**config.mk**
```make
export PLATFORM = ihp-sg13g2
export DESIGN_NAME = alu_cmd_sequencer_flat
export DESIGN_NICKNAME = d
export VERILOG_FILES = /design/src/rtl/alu_cmd_seq_pkg.sv /design/src/rtl/alu_cmd_sequencer_if.sv /design/src/rtl/alu_cmd_regfile.sv /design/src/rtl/alu_cmd_sequencer.sv /design/src/flat_wrapper.sv
export SDC_FILE = /design/constraint.sdc
export NUM_CORES = 1
export LEC_CHECK = 0
export BUFFER_PORTS_ARGS = -buffer_cell sg13g2_buf_2
export CAP_MARGIN = 20
export CORE_MARGIN = 20
export CORE_UTILIZATION = 45
export CTS_CLUSTER_DIAMETER = 80
export CTS_CLUSTER_SIZE = 8
export DETAILED_ROUTE_END_ITERATION = 6
export GPL_TIMING_DRIVEN = 1
export PLACE_DENSITY = 0.69
export REMOVE_ABC_BUFFERS = 1
export SYNTH_ARGS = -nofsm -noshare
export SYNTH_HDL_FRONTEND = slang
export SYNTH_SLANG_ARGS = --single-unit
```
**constraint.sdc**
```tcl
create_clock -name clk -period 1.22 [get_ports clk]
set_input_delay 0.244 -clock clk [delete_from_list [all_inputs] [get_ports clk]]
set_output_delay 0.244 -clock clk [all_outputs]
set_load 0.005 [all_outputs]
```
**src/rtl/alu_cmd_seq_pkg.sv**
```systemverilog
// alu_cmd_seq_pkg: shared widths, state encoding and opcodes for the ALU command sequencer
package alu_cmd_seq_pkg;
  localparam int DW = 4;
  localparam int SELW = 3;
  localparam int NREG = 4;
  localparam int AW = $clog2(NREG);
  typedef enum logic [1:0] {
    IDLE = 2'd0,
    EXEC = 2'd1,
    DONE = 2'd2
  } state_t;
  localparam logic OP_ALU = 1'b0;
  localparam logic OP_LOAD = 1'b1;
endpackage

```
**src/rtl/alu_cmd_sequencer_if.sv**
```systemverilog
// alu_cmd_sequencer_if: valid/ready command bundle feeding the sequencer
interface alu_cmd_sequencer_if #(
  parameter int DW = alu_cmd_seq_pkg::DW,
  parameter int SELW = alu_cmd_seq_pkg::SELW,
  parameter int AW = alu_cmd_seq_pkg::AW
);
  logic cmd_valid;
  logic cmd_ready;
  logic cmd_op;
  logic [SELW-1:0] cmd_sel;
  logic [AW-1:0] cmd_ra;
  logic [AW-1:0] cmd_rb;
  logic [AW-1:0] cmd_rd;
  logic cmd_imm_en;
  logic [DW-1:0] cmd_imm;
  modport master (
    output cmd_valid, cmd_op, cmd_sel, cmd_ra, cmd_rb, cmd_rd, cmd_imm_en, cmd_imm,
    input cmd_ready
  );
  modport slave (
    input cmd_valid, cmd_op, cmd_sel, cmd_ra, cmd_rb, cmd_rd, cmd_imm_en, cmd_imm,
    output cmd_ready
  );
endinterface

```
**src/rtl/alu_cmd_regfile.sv**
```systemverilog
// alu_cmd_regfile: NREG x DW register file, two operand read ports, one debug read port, one write port
module alu_cmd_regfile #(
  parameter int DW = alu_cmd_seq_pkg::DW,
  parameter int NREG = alu_cmd_seq_pkg::NREG,
  localparam int AW = $clog2(NREG)
) (
  input  logic clk,
  input  logic rst_n,
  input  logic we,
  input  logic [AW-1:0] waddr,
  input  logic [DW-1:0] wdata,
  input  logic [AW-1:0] raddr_a,
  output logic [DW-1:0] rdata_a,
  input  logic [AW-1:0] raddr_b,
  output logic [DW-1:0] rdata_b,
  input  logic [AW-1:0] dbg_addr,
  output logic [DW-1:0] dbg_data
);
  logic [DW-1:0] mem_q [NREG];
  logic [DW-1:0] mem_d [NREG];
  always_comb begin
    for (int i = 0; i < NREG; i++) mem_d[i] = we && waddr == AW'(i) ? wdata : mem_q[i];
  end
  always_ff @(posedge clk or negedge rst_n) begin
    if (!rst_n) begin
      for (int i = 0; i < NREG; i++) mem_q[i] <= '0;
    end else begin
      mem_q <= mem_d;
    end
  end
  assign rdata_a = mem_q[raddr_a];
  assign rdata_b = mem_q[raddr_b];
  assign dbg_data = mem_q[dbg_addr];
endmodule

```
**src/rtl/alu_cmd_sequencer.sv**
```systemverilog
// alu_cmd_sequencer: accepts commands, drives an external ALU from a register file,
// writes the result back and keeps sticky carry/zero flags
module alu_cmd_sequencer #(
  parameter int DW = alu_cmd_seq_pkg::DW,
  parameter int NREG = alu_cmd_seq_pkg::NREG,
  parameter int SELW = alu_cmd_seq_pkg::SELW,
  localparam int AW = $clog2(NREG)
) (
  input  logic clk,
  input  logic rst_n,
  alu_cmd_sequencer_if.slave cmd,
  output logic [DW-1:0] alu_a,
  output logic [DW-1:0] alu_b,
  output logic [SELW-1:0] alu_sel,
  input  logic [DW-1:0] alu_result,
  input  logic alu_carry,
  input  logic alu_zero,
  output logic done_valid,
  output logic [DW-1:0] done_result,
  output logic flag_c,
  output logic flag_z,
  input  logic [AW-1:0] dbg_addr,
  output logic [DW-1:0] dbg_data
);
  import alu_cmd_seq_pkg::*;
  state_t state_q, state_d;
  logic op_q, op_d;
  logic [AW-1:0] rd_q, rd_d;
  logic [DW-1:0] imm_q, imm_d;
  logic [DW-1:0] alu_a_q, alu_a_d, alu_b_q, alu_b_d;
  logic [SELW-1:0] alu_sel_q, alu_sel_d;
  logic done_valid_q, done_valid_d;
  logic [DW-1:0] done_result_q, done_result_d;
  logic flag_c_q, flag_c_d, flag_z_q, flag_z_d;
  logic [DW-1:0] rf_a, rf_b, wr_data;
  logic accept, accept_alu, exec;
  assign cmd.cmd_ready = state_q == IDLE;
  assign accept = cmd.cmd_valid && cmd.cmd_ready;
  assign accept_alu = accept && cmd.cmd_op == OP_ALU;
  assign exec = state_q == EXEC;
  assign wr_data = op_q == OP_LOAD ? imm_q : alu_result;
  alu_cmd_regfile #(.DW(DW), .NREG(NREG)) u_rf (
    .clk(clk),
    .rst_n(rst_n),
    .we(exec),
    .waddr(rd_q),
    .wdata(wr_data),
    .raddr_a(cmd.cmd_ra),
    .rdata_a(rf_a),
    .raddr_b(cmd.cmd_rb),
    .rdata_b(rf_b),
    .dbg_addr(dbg_addr),
    .dbg_data(dbg_data)
  );
  // Writes happen only in EXEC while cmd_ready is low, so operands read at accept never need forwarding
  always_comb begin
    state_d = accept ? EXEC : exec ? DONE : IDLE;
    op_d = accept ? cmd.cmd_op : op_q;
    rd_d = accept ? cmd.cmd_rd : rd_q;
    imm_d = accept ? cmd.cmd_imm : imm_q;
    alu_a_d = accept_alu ? rf_a : alu_a_q;
    alu_b_d = accept_alu ? (cmd.cmd_imm_en ? cmd.cmd_imm : rf_b) : alu_b_q;
    alu_sel_d = accept_alu ? cmd.cmd_sel : alu_sel_q;
    done_valid_d = exec;
    done_result_d = exec ? wr_data : done_result_q;
    flag_c_d = exec && op_q == OP_ALU ? alu_carry : flag_c_q;
    flag_z_d = exec ? (op_q == OP_LOAD ? imm_q == '0 : alu_zero) : flag_z_q;
  end
  always_ff @(posedge clk or negedge rst_n) begin
    if (!rst_n) begin
      state_q <= IDLE;
      op_q <= OP_ALU;
      rd_q <= '0;
      imm_q <= '0;
      alu_a_q <= '0;
      alu_b_q <= '0;
      alu_sel_q <= '0;
      done_valid_q <= 1'b0;
      done_result_q <= '0;
      flag_c_q <= 1'b0;
      flag_z_q <= 1'b0;
    end else begin
      state_q <= state_d;
      op_q <= op_d;
      rd_q <= rd_d;
      imm_q <= imm_d;
      alu_a_q <= alu_a_d;
      alu_b_q <= alu_b_d;
      alu_sel_q <= alu_sel_d;
      done_valid_q <= done_valid_d;
      done_result_q <= done_result_d;
      flag_c_q <= flag_c_d;
      flag_z_q <= flag_z_d;
    end
  end
  assign alu_a = alu_a_q;
  assign alu_b = alu_b_q;
  assign alu_sel = alu_sel_q;
  assign done_valid = done_valid_q;
  assign done_result = done_result_q;
  assign flag_c = flag_c_q;
  assign flag_z = flag_z_q;
endmodule

```
**src/flat_wrapper.sv**
```systemverilog
// flat-port wrapper written by rule: the top's interface ports become plain ports
module alu_cmd_sequencer_flat import alu_cmd_seq_pkg::*;
#(
  parameter int DW = alu_cmd_seq_pkg::DW,
  parameter int NREG = alu_cmd_seq_pkg::NREG,
  parameter int SELW = alu_cmd_seq_pkg::SELW,
  localparam int AW = $clog2(NREG)
)
  (clk, rst_n, alu_a, alu_b, alu_sel, alu_result, alu_carry, alu_zero, done_valid, done_result, flag_c, flag_z, dbg_addr, dbg_data, cmd_cmd_valid, cmd_cmd_op, cmd_cmd_sel, cmd_cmd_ra, cmd_cmd_rb, cmd_cmd_rd, cmd_cmd_imm_en, cmd_cmd_imm, cmd_cmd_ready);
  alu_cmd_sequencer_if #(.DW(DW), .SELW(SELW), .AW(AW)) cmd_i ();
  input  logic clk;
  input  logic rst_n;
  output logic [DW-1:0] alu_a;
  output logic [DW-1:0] alu_b;
  output logic [SELW-1:0] alu_sel;
  input  logic [DW-1:0] alu_result;
  input  logic alu_carry;
  input  logic alu_zero;
  output logic done_valid;
  output logic [DW-1:0] done_result;
  output logic flag_c;
  output logic flag_z;
  input  logic [AW-1:0] dbg_addr;
  output logic [DW-1:0] dbg_data;
  input wire logic [$bits(cmd_i.cmd_valid)-1:0] cmd_cmd_valid;
  input wire logic [$bits(cmd_i.cmd_op)-1:0] cmd_cmd_op;
  input wire logic [$bits(cmd_i.cmd_sel)-1:0] cmd_cmd_sel;
  input wire logic [$bits(cmd_i.cmd_ra)-1:0] cmd_cmd_ra;
  input wire logic [$bits(cmd_i.cmd_rb)-1:0] cmd_cmd_rb;
  input wire logic [$bits(cmd_i.cmd_rd)-1:0] cmd_cmd_rd;
  input wire logic [$bits(cmd_i.cmd_imm_en)-1:0] cmd_cmd_imm_en;
  input wire logic [$bits(cmd_i.cmd_imm)-1:0] cmd_cmd_imm;
  output wire logic [$bits(cmd_i.cmd_ready)-1:0] cmd_cmd_ready;
  assign cmd_i.cmd_valid = cmd_cmd_valid;
  assign cmd_i.cmd_op = cmd_cmd_op;
  assign cmd_i.cmd_sel = cmd_cmd_sel;
  assign cmd_i.cmd_ra = cmd_cmd_ra;
  assign cmd_i.cmd_rb = cmd_cmd_rb;
  assign cmd_i.cmd_rd = cmd_cmd_rd;
  assign cmd_i.cmd_imm_en = cmd_cmd_imm_en;
  assign cmd_i.cmd_imm = cmd_cmd_imm;
  assign cmd_cmd_ready = cmd_i.cmd_ready;
  alu_cmd_sequencer #(.DW(DW), .NREG(NREG), .SELW(SELW)) u_core (.clk(clk), .rst_n(rst_n), .cmd(cmd_i), .alu_a(alu_a), .alu_b(alu_b), .alu_sel(alu_sel), .alu_result(alu_result), .alu_carry(alu_carry), .alu_zero(alu_zero), .done_valid(done_valid), .done_result(done_result), .flag_c(flag_c), .flag_z(flag_z), .dbg_addr(dbg_addr), .dbg_data(dbg_data));
endmodule
```
# After elaboration in Yosys (flattened, before gate mapping)
# Cells that the tools add are included.
# word_totals
regBits	43
inputBits	26
output_inout_bits	23
wordCells	51
# classes
order_cmp	3
eq_ne	4
n_mux	14
n_bitwise	5
n_reduce_logical	10
# op_table
op	count
$mux 4	8
$bmux 4 s2	3
$ge 3x3->1 const B	3
$not 2->3	3
$logic_and 1x1->1	7
$eq 2x1->1 const B	2
$eq 2x2->1 const B	2
$logic_not 2->1	2
$logic_not 4->1	1
$mux 2	2
$not 1->1	2
$mux 1	1

# Longest topological paths before layout
# Gate-level depths: netlist (run 1).
# depth
depth_word	5
ltp_mapped	5
ltp_nobuf	4

# Cells and area by module
# A second synthesis (run 1) with hierarchy kept.
# unflattened
hier_cells	124
hier_area_um2	3603.4
# modules_own_cells
module	instances	cells_per_inst	area_each_um2
alu_cmd_sequencer	1	71	1970.4
alu_cmd_regfile	1	53	1633.0

# Worst setup path before layout (run 1)
# Ideal clock, no wire load.
# synth_path
kind	register to register
start	reg, netlist name u_core.done_valid
end	reg u_core.u_rf.mem_q[10] (netlist bit)
setup_ns	0.123
arrival_ns	0.811
required_ns	1.097
path_slack_ns	0.286
path_stages_with_launch	4
cell_sequence	dfrbpq_1 nand2b_2 nor3_1 mux2_2
# synth_rtl
element	line_no	rtl
end signal, assigned	alu_cmd_regfile.sv:28	mem_q <= mem_d;
end, declared	alu_cmd_regfile.sv:19	logic [DW-1:0] mem_q [NREG];

# Worst setup path in the final report (run 1)
# layout_path
start	reg u_core.state_q[0]
end	reg u_core.alu_a_q[0] (netlist: u_core.alu_a[0])
# layout_between
elab_chain_len	3
# layout_lines
element	line_no	rtl
start, declared	alu_cmd_sequencer.sv:26	state_t state_q, state_d;
start signal, assigned	alu_cmd_sequencer.sv:83	state_q <= state_d;
$logic_not 2->1	alu_cmd_sequencer.sv:37	assign cmd.cmd_ready = state_q == IDLE;
$logic_and 1x1->1	alu_cmd_sequencer.sv:38	assign accept = cmd.cmd_valid && cmd.cmd_ready;
$logic_and 1x1->1	alu_cmd_sequencer.sv:39	assign accept_alu = accept && cmd.cmd_op == OP_ALU;
end signal, assigned	alu_cmd_sequencer.sv:87	alu_a_q <= alu_a_d;
end, declared	alu_cmd_sequencer.sv:30	logic [DW-1:0] alu_a_q, alu_a_d, alu_b_q, alu_b_d;
# No other way between the ends.
# A chain may end at the register's enable or synchronous reset.

==> impl_results.md, run 1 <==
- Status: finished, final reports clean
- Worst slew pin tran: 258.3 ps
- Highest clock rate: between 0.9 and 1 GHz
- Routed WL per cell: approximately 34 µm
- Syn avg cell area: roughly 29 µm²
- Period utilisation layout: 0.8363
- Final Cell Area: between 4000 and 5000 µm²
- Vias per cell: ~6.2
- First-pass GRT wire length: 9964 µm
- IO Pins: 49
- DR pass1 iterations: 4
- CTS Hold Bufs: 0
- Clock Path Buffers: 2
- Hold_sp: cmd_cmd_rd[1]
- Largest net degree at the start of global routing: 9
- Synth warn: 1
- Leak pwr: ~230 nW
- Max-fanout violation count: 0
- Gate Count Post-Synth: approximately 120
- Slowest CP cell: nand3b_1
- Largest fanout on the critical path: 8
- H-tree depth: 3
- Worst vdd ir: approximately 0.0093 V
- Pwr Density: ~1100 nW/µm²
- DR WL Metal3: 2931 µm
- Area post-placement: about 4000 µm²
- CTS buffer count: 9
- Share of cells above drive strength 1: 0.3802
- Worst setup EP type: flip-flop
- CP startpoint kind: flip-flop
- Design Power: between 4 and 5 mW
- Critical path arrival: 1130 ps
- Fin cells: around 190
- CTS tree: done
- Starting density of the core: 0.4870
- Final core utilization: 0.5742
- Iteration-0 DRC Markers: between 40 and 50
- Hold Crit Class: input port to flip-flop
- Post CTS Setup Buffer Count: 0
- Depth of the worst hold-timing path: 2
- Sequential area share after synthesis: 0.5721
- Post-DP HPWL: between 5000 and 6000 µm
- GRT overflow: 0
- Area grow syn2layout: 17.91%
- Number of global-route vias before repair: around 1.3k
- WL Metal4: approximately 9 µm
- Depth of the worst register-to-register path: 4
- Worst Skew: approximately 3.8 ps
- # Taps: 0
- Max-slew headroom: 0.8970
- CP Cell Sequence: nor2_1 > nand3b_1 > buf_4 > mux2_1
- Crit path from: u_core.state_q[0]$_DFF_PN0_
- Hold EP: u_core.rd_q[1]$_DFFE_PN0P_
- Die Area: about 17000 µm²
- Final setup viols: 0
- Via count: roughly 1.2k
- Reg2Reg Setup Slack: about 200 ps
- Total Routing Usage GR: 0.05739
- Antenna viol nets, final: 0
- Post-layout net count: 214
- Post-Place Worst Slack: 189.6 ps
- Mapped cell area: approximately 3600 µm²
- Setup tns final: 0 ps
- Die W: 129.4 µm
- Core Box Area: approximately 7400 µm²
- Clock slew at reported path FFs: around 40 ps
- Min Tclk post-route: around 1000 ps
- Root buffer cell: buf_4
- Clk sink count: 42
- RSZ-0062 raised after global routing: false
- Port Buffers: 48
- RR Endpoint: u_core.alu_a[0]$_DFFE_PN0P_
- RePlAce Congestion: between 0.4 and 0.5
- Critical Path Max Stage Delay: around 260 ps
- Max Slew Vio Count: 0
- Post-CTS Resized: 0
- Max-cap violations: 0
- FF-to-FF Start: u_core.state_q[0]$_DFF_PN0_
- Worst skew pair latency: 230 ps
- # DRC: 0
- Final worst slack: 199.7 ps
- N_diodes: 0
- Placed instance count: between 150 and 200
- Yosys top cell area share: 0.5721
- Endpoints failing hold: 0
- Num rows: 22
- Critical path class: flip-flop to flip-flop
- Worst hold slack: between 200 and 250 ps
- Detailed-routing wirelength on Metal2: 3657 µm
- Distinct cells, synth: 21
- Critical path required time: between 1000 and 1500 ps
- Die height: approximately 130 µm
- Synth top area cells: dfrbpq_1, mux2_1, mux4_1, mux2_2, buf_1
- Initial antenna violation count: 0
- Yosys reg bits: between 40 and 50
- Total wire length: 6597 µm
- Area leader, netlist: dfrbpq_1
## critical path, delay by kind of cell (launching register included)
family | cells | cell delay [ps]
flip-flops | 1 | 190
buffers and inverters | 1 | 170
AND/OR/NAND/NOR | 2 | 400
multiplexers | 1 | 140
## Yosys cell counts
master and count:
nand2_2 1, buf_2 2, and3_1 1, mux2_2 8
inv_1 2, nand2_1 1, nor3_1 2, a21oi_1 1
nor2b_1 1, nand2b_2 1, buf_4 1, inv_4 1
dfrbpq_1 42, mux4_1 12, nor4_1 1, nor2_1 2
o21ai_1 1, nand3b_1 1, mux2_1 39, buf_1 3
nand3_1 1
## kinds of logic (layout without fill, tap and decap cells)
family | count (synthesis) | after routing | synth area share
AND/OR/NAND/NOR | 12 | 12 | 0.03330
multiplexers | 59 | 59 | 0.3683
AO/OA/AOI/OAI | 2 | 2 | 0.005045
buffers and inverters | 9 | 77 | 0.02119
flip-flops | 42 | 42 | 0.5721
## worst max-delay path by stage
stage	endpoint	slack, ps	cells past startpoint
6_report	u_core.alu_a[0]$_DFFE_PN0P_	200	4
5_1_grt	u_core.alu_a[0]$_DFFE_PN0P_	90	4
4_1_cts	u_core.alu_a[0]$_DFFE_PN0P_	180	4
3_5_place_dp	u_core.alu_b[0]$_DFFE_PN0P_	190	4
3_3_place_gp	u_core.alu_a[0]$_DFFE_PN0P_	230	4
2_1_floorplan	u_core.alu_a[0]$_DFFE_PN0P_	160	3
## cell usage in the layout, fill, tap and decap left out, drive strengths merged
cell type and instances:
mux2 47, nor2b 1, and3 1, inv 9, nand2 2, nand3b 1, o21ai 1, nand3 1
nor2 2, nor4 1, buf 68, mux4 12, nor3 2, nand2b 1, a21oi 1, dfrbpq 42
## power by group
group | internal, mW | switching (mW) | total [mW]
combinational | 0.734 | 0.340 | 1.07
sequential | 2.64 | 0.311 | 2.95
clock | 0.286 | 0.310 | 0.596
## registers in the layout (all words and copies together) (netlist names)
name	cells
u_core.u_rf.mem_q	16
u_core.alu_a	4
u_core.alu_b	4
u_core.done_result	4
u_core.imm_q	4
u_core.alu_sel	3
u_core.rd_q	2
u_core.done_valid	1
u_core.flag_c	1
u_core.flag_z	1
u_core.op_q	1
u_core.state_q	1
## routing by layer
metal   vias up  part of all wire  global-route usage
Metal5        -                 0                   0
Metal4        0            0.0014                   0
Metal1      642                 -                   -
Metal2      552              0.55              0.1455
Metal3        4              0.44             0.09045
## layout make-up
cell class,count,area [µm²]
Inverter,3,21.77
Clock buffer,9,130.6
Sequential cell,42,2058
Clock inverter,6,32.66
Fill cell,361,3144
Timing Repair Buffer,59,535.2
Multi-Input combinational cell,73,1462
Power figures use the tool's default switching activity.
==> run 2, diff against run 1 <==
ABC_AREA = 1   (was not set)
PLACE_DENSITY = 0.71   (was 0.69)
clock period = 0.9 ns   (was 1.22 ns; I/O delays follow)
==> impl_results.md, run 2 <==
- Status: finished, final reports clean
- Final Cell Area: around 4800 µm²
- Distinct cells, synth: 19
- Routed WL per cell: between 20 and 25 µm
- Critical path arrival: slightly below 700 ps
- Yosys reg bits: 42
- Vias per cell: between 5 and 6
- Clk sink count: 42
- Pwr Density: around 1300 nW/µm²
- Largest fanout on the critical path: 2
- Gate Count Post-Synth: roughly 250
- Critical path class: flip-flop to primary output
- Area grow syn2layout: 24.54%
- Endpoints failing hold: 0
- IO Pins: between 40 and 50
- Clock slew at reported path FFs: about 40 ps
- Die height: 132.5 µm
- Top-count cell post-synth: nand2_1
- Worst skew pair latency: 230 ps
- Max-slew headroom: 0.9044
- Min Tclk post-route: slightly below 900 ps
- Worst vdd ir: approximately 0.011 V
- Post-DP HPWL: around 6100 µm
- Hold EP: u_core.rd_q[1]$_DFFE_PN0P_
- Number of global-route vias before repair: roughly 2k
- Via count: between 1.5k and 2k
- Delay-heaviest family, CP: flip-flops
- Share of cells above drive strength 1: 0.2946
- Slowest CP cell: dfrbpq_2
- RSZ-0062 raised after global routing: true
- Worst setup EP type: primary output
- H-tree depth: 3
- Critical path required time: ~720 ps
- CP Cell Sequence: a21oi_1 > a22oi_1 > buf_2
- First-pass GRT wire length: about 12000 µm
- WL Metal4: a little under 100 µm
- # fillers: about 450
- Worst slew pin tran: between 200 and 250 ps
- RePlAce Congestion: 0.5360
- # Taps: 0
- Starting density of the core: 0.4808
- Max-cap violations: 0
- Port Buffers: 48
- Leak pwr: around 220 nW
- RR Endpoint: u_core.u_rf.mem_q[4]$_DFFE_PN0P_
- Design Power: around 6 mW
- Reg2Reg Setup Slack: ~50 ps
- Most used DFF post-synth: dfrbpq_1
- Antenna viol nets, final: 0
- Hold_sp: cmd_cmd_rd[1]
- Synth top area cells: dfrbpq_1, nand2_1, o21ai_1, a21oi_1, mux2_1
- Critical Path Max Stage Delay: roughly 200 ps
- Largest net degree at the start of global routing: 9
- Die Area: about 18000 µm²
- Iteration-0 DRC Markers: around 110
- Final setup viols: 0
- Max reg flops: 16
- Clock Path Buffers: 2
- Post-Place Worst Slack: approximately 31 ps
- Buffers and inverters on the worst path: 1
- Final worst slack: between 20 and 30 ps
- FF-to-FF Start: u_core.done_valid$_DFF_PN0_
- Period utilisation layout: 0.9703
- Synth warn: 1
- Depth of the worst hold-timing path: 3
- Depth of the worst register-to-register path: 6
- CTS tree: done
- DR pass1 iterations: 4
- Total Routing Usage GR: 0.06320
- Detailed-routing wirelength on Metal2: a little under 4000 µm
- Post-synth top cells: nand2_1, dfrbpq_1, inv_1, o21ai_1, a21oi_1
- Highest clock rate: 1.145 GHz
- Die W: between 100 and 150 µm
- N_diodes: 0
- Commonest non-fill, non-tap cells in the layout: nand2_1, buf_2, inv_1
- Core Box Area: 8012 µm²
- Max-fanout violation count: 0
- Post-layout net count: 358
- # DRC: 0
- Root buffer cell: buf_4
- Area post-placement: 4554 µm²
- Hold Crit Class: input port to flip-flop
- Yosys top cell area share: 0.5342
- Reg with most FFs: u_core.u_rf.mem_q
- Initial antenna violation count: 0
- Total wire length: 7782 µm
- Mapped cell area: 3852 µm²
- Syn avg cell area: 15.47 µm²
- DR top layer: Metal4
- CTS Hold Bufs: 0
- Worst Skew: roughly 2.2 ps
- Max Slew Vio Count: 0
- Area leader, netlist: dfrbpq_1
- Num rows: 23
- DR WL Metal3: between 3000 and 4000 µm
- GRT overflow: 0
- CTS buffer count: 9
- Sequential area share after synthesis: 0.5342
- Commonest non-fill, non-tap cell in the layout: nand2_1
- CP startpoint kind: flip-flop
==> run 2: changes by cell type after synthesis, moves of 12 or more <==
cell / change
nand2_1: +63
mux4_1: -12
mux2_1: -28
o21ai_1: +29
inv_1: +30
a21oi_1: +23
==> run 2: logic make-up (layout without fill, tap and decap cells) <==
logic type      count (synthesis)  after routing  share of synthesized area
compound gates                 60             60                     0.1460
buf+inv                        37            124                    0.05653
flops                          42             42                     0.5342
mux                            11             11                    0.05182
simple gates                   99             99                     0.2115
==> run 2: metrics by stage <==
stage          utilization  cells  hold WS (ps)  TNS [ps]
4_1_cts             0.5899    331         106.9         0
2_1_floorplan            -    244         267.9         0
3_5_place_dp        0.5684    315         281.1         0
6_report            0.5987    336         116.1         0
3_3_place_gp        0.5684    315         281.8         0
5_1_grt             0.5987    336         106.8    -80.95
==> run 2: power breakdown <==
| part | switching [mW] | internal (mW) |
|---|---|---|
| combinational | 0.773 | 0.721 |
| clock | 0.426 | 0.387 |
| sequential | 0.295 | 3.54 |
| total | 1.49 | 4.65 |
==> run 2: area by class of cell <==
cell class,instances,area (µm²),area share
clock inverter,6,32.66,0.006808
clock buffer,9,130.6,0.02723
inverter,32,176.0,0.03669
sequential,42,2085,0.4346
multi-input combinational,170,1584,0.3302
timing repair buffer,77,789.3,0.1645
==> run 2: how the worst max path moves through the flow <==
stage                                    end  depth (start not counted)                              start
2_1_floorplan  u_core.alu_sel[0]$_DFFE_PN0P_                          4        u_core.state_q[0]$_DFF_PN0_
6_report                         dbg_data[2]                          3   u_core.u_rf.mem_q[2]$_DFFE_PN0P_
3_3_place_gp     u_core.alu_a[1]$_DFFE_PN0P_                          7                      cmd_cmd_valid
5_1_grt                          dbg_data[1]                          3   u_core.u_rf.mem_q[1]$_DFFE_PN0P_
4_1_cts                          dbg_data[1]                          3  u_core.u_rf.mem_q[13]$_DFFE_PN0P_
3_5_place_dp     u_core.alu_a[2]$_DFFE_PN0P_                          7                      cmd_cmd_valid
==> run 2: worst reg2reg max path: stages (launching register included) <==
cell      delay (ps)
dfrbpq_2         200
inv_1             50
nand2_2          130
nor3_2           140
buf_8            110
nand2_1           60
o21ai_1           40
==> run 2: timing repair <==
action	in CTS	in global routing
endpoints found under the setup margin	1	17
endpoints found under the hold margin	0	0
pin swaps	1	5
setup buffers	1	5
gates resized for setup	1	17
gates cloned	0	0
==> run 2: per-layer routing <==
metal,vias to the layer above,track usage
Metal2,838,0.1512
Metal1,1016,-
Metal3,19,0.1069
Metal5,-,0
Metal4,0,0
==> run 3, diff against run 2 <==
ABC_AREA = not set   (was 1)
PLACE_DENSITY = 0.72   (was 0.71)
==> impl_results.md, run 3 (synthesized netlist as in run 1, its figures left out) <==
- Status: finished, final reports clean
- FF-to-FF Start: u_core.done_valid$_DFF_PN0_
- Routed WL per cell: approximately 31 µm
- RSZ-0062 raised after global routing: true
- CTS tree: done
- Reg2Reg Setup Slack: around 30 ps
- Hold Crit Class: input port to flip-flop
- Total wire length: 6607 µm
- Critical path required time: just over 700 ps
- Critical path class: flip-flop to primary output
- RR Endpoint: u_core.u_rf.mem_q[10]$_DFFE_PN0P_
- Commonest non-fill, non-tap cell in the layout: buf_2
- Highest clock rate: around 1.1 GHz
- Num rows: 22
- Max-slew headroom: 0.9143
- Total Routing Usage GR: 0.05527
- Commonest non-fill, non-tap cells in the layout: buf_2, mux2_1, buf_1
- Root buffer cell: buf_4
- Depth of the worst register-to-register path: 4
- End point of the critical path: dbg_data[2]
- Fin cells: ~220
- Worst hold slack: 145.6 ps
- Final Cell Area: 4469 µm²
- Pwr Density: between 1000 and 1500 nW/µm²
- Clock Path Buffers: 2
- Largest net degree at the start of global routing: 9
- Area grow syn2layout: 24.27%
- Min Tclk post-route: between 800 and 900 ps
- CP Cell Sequence: mux4_1 > buf_2
- CTS buffer count: 9
- Number of global-route vias before repair: 1354
- Endpoints failing hold: 0
- Worst Skew: approximately 2.8 ps
- Die Area: 16740 µm²
- Area post-placement: approximately 4100 µm²
- Clk sink count: 42
- Leak pwr: about 210 nW
- Reg with most FFs: u_core.u_rf.mem_q
- Critical path arrival: roughly 700 ps
- Final worst slack: between 15 and 20 ps
- # Taps: 0
- H-tree depth: 3
- Worst skew pair latency: approximately 220 ps
- Sw frac: 0.2092
- RePlAce Congestion: between 0.5 and 0.6
- Combinational fraction of design power: 0.263
- Max Slew Vio Count: 0
- Max reg flops: 16
- Period utilisation layout: 0.9809
- Port Buffers: 48
- Die height: about 130 µm
- Clock power share: 0.122
- Antenna viol nets, final: 0
- Core Box Area: approximately 7400 µm²
- Share of cells above drive strength 1: 0.4398
- Initial antenna violation count: 0
- CP startpoint kind: flip-flop
- Largest fanout on the critical path: 4
- Internal power: about 5.2 mW
- Slowest CP cell: dfrbpq_2
- Via count: between 1k and 1.5k
- Iteration-0 DRC Markers: 52
- Post-Place Worst Slack: 5.638 ps
- Sw Pwr: 1.363 mW
- Worst vdd ir: approximately 0.015 V
- IO Pins: roughly 50
- Placed instance count: between 150 and 200
- Worst slew pin tran: between 200 and 250 ps
- GRT overflow: 0
- Max-cap violations: 0
- Max-fanout violation count: 0
- # DRC: 0
- Post-layout net count: 238
- Post-DP HPWL: approximately 5000 µm
- DR pass1 iterations: 4
- Critical Path Max Stage Delay: 210 ps
- Sequential Power Share: 0.615
- First-pass GRT wire length: 9741 µm
- Final setup viols: 0
- Vias per cell: 5.944
- Worst setup EP type: primary output
- Die W: approximately 130 µm
- Clock slew at reported path FFs: around 40 ps
- Crit path from: u_core.u_rf.mem_q[2]$_DFFE_PN0P_
- Starting density of the core: 0.4870
- N_diodes: 0
run 3: changes by cell type in the layout (fill, tap and decap cells not counted), moves of 4 or more:
cell     previous run  this run
mux2_2              0         8
buf_8               8         0
o21ai_1            30         1
a22oi_1             4         0
inv_1              37         8
nand2_1            62         1
buf_1              17        28
nor2_1             10         2
mux4_1              0        12
mux2_1             11        39
nand3_1             9         1
a21oi_1            24         1
run 3: stage by stage:
| step | setup TNS, ps | power [mW] | utilization |
|---|---|---|---|
| final | 0 | 6.514 | 0.6052 |
| after global routing | -336.5 | 6.800 | 0.6052 |
| after CTS | -3.594 | 6.418 | 0.5857 |
| after detailed placement | 0 | 5.510 | 0.5558 |
| after global placement | 0 | 5.487 | 0.5558 |
| after floorplan | -2034 | 4.786 | - |
run 3: power groups by stage:
stage | sequential, mW | clock (mW) | combinational (mW)
5_1_grt | 4.08 | 0.882 | 1.84
6_report | 4.01 | 0.794 | 1.71
3_3_place_gp | 4.03 | 0 | 1.46
2_1_floorplan | 3.89 | 0 | 0.900
3_5_place_dp | 4.04 | 0 | 1.47
4_1_cts | 4.06 | 0.817 | 1.54
run 3: worst min path at each step:
| stage | startpoint | end | slack, ps | cells past startpoint |
|---|---|---|---|---|
| 3_5_place_dp | u_core.flag_z$_DFFE_PN0P_ | u_core.flag_z$_DFFE_PN0P_ | 280 | 2 |
| 6_report | cmd_cmd_rd[1] | u_core.rd_q[1]$_DFFE_PN0P_ | 150 | 2 |
| 3_3_place_gp | u_core.flag_z$_DFFE_PN0P_ | u_core.flag_z$_DFFE_PN0P_ | 270 | 2 |
| 5_1_grt | cmd_cmd_rd[0] | u_core.rd_q[0]$_DFFE_PN0P_ | 120 | 2 |
| 2_1_floorplan | u_core.flag_z$_DFFE_PN0P_ | u_core.flag_z$_DFFE_PN0P_ | 270 | 2 |
| 4_1_cts | cmd_cmd_rd[0] | u_core.rd_q[0]$_DFFE_PN0P_ | 130 | 2 |
run 3: per-layer routing:
layer   global-route usage  wire [µm]
Metal5                   0          0
Metal2              0.1383       3677
Metal4            0.002567        113
Metal3             0.08651       2816
run 3: layout make-up:
cell class	count	area, µm²
clock buffers	9	130.6
clock inverters	6	32.66
fillers	364	2916
inverters	3	21.77
multi-input cells	73	1477
flip-flops and latches	42	2088
repair buffers	83	718.5
run 3: critical path, delay by kind of cell (launching register included):
family,cells,cell delay (ps)
flops,1,210
mux,1,190
buf+inv,1,80
run 3: timing repair:
| action | in CTS | in global routing |
|---|---|---|
| setup endpoints to repair | 5 | 28 |
| gates resized for setup | 17 | 5 |
| pin swaps | 0 | 2 |
| hold buffers | 0 | 0 |
| setup buffers | 3 | 17 |
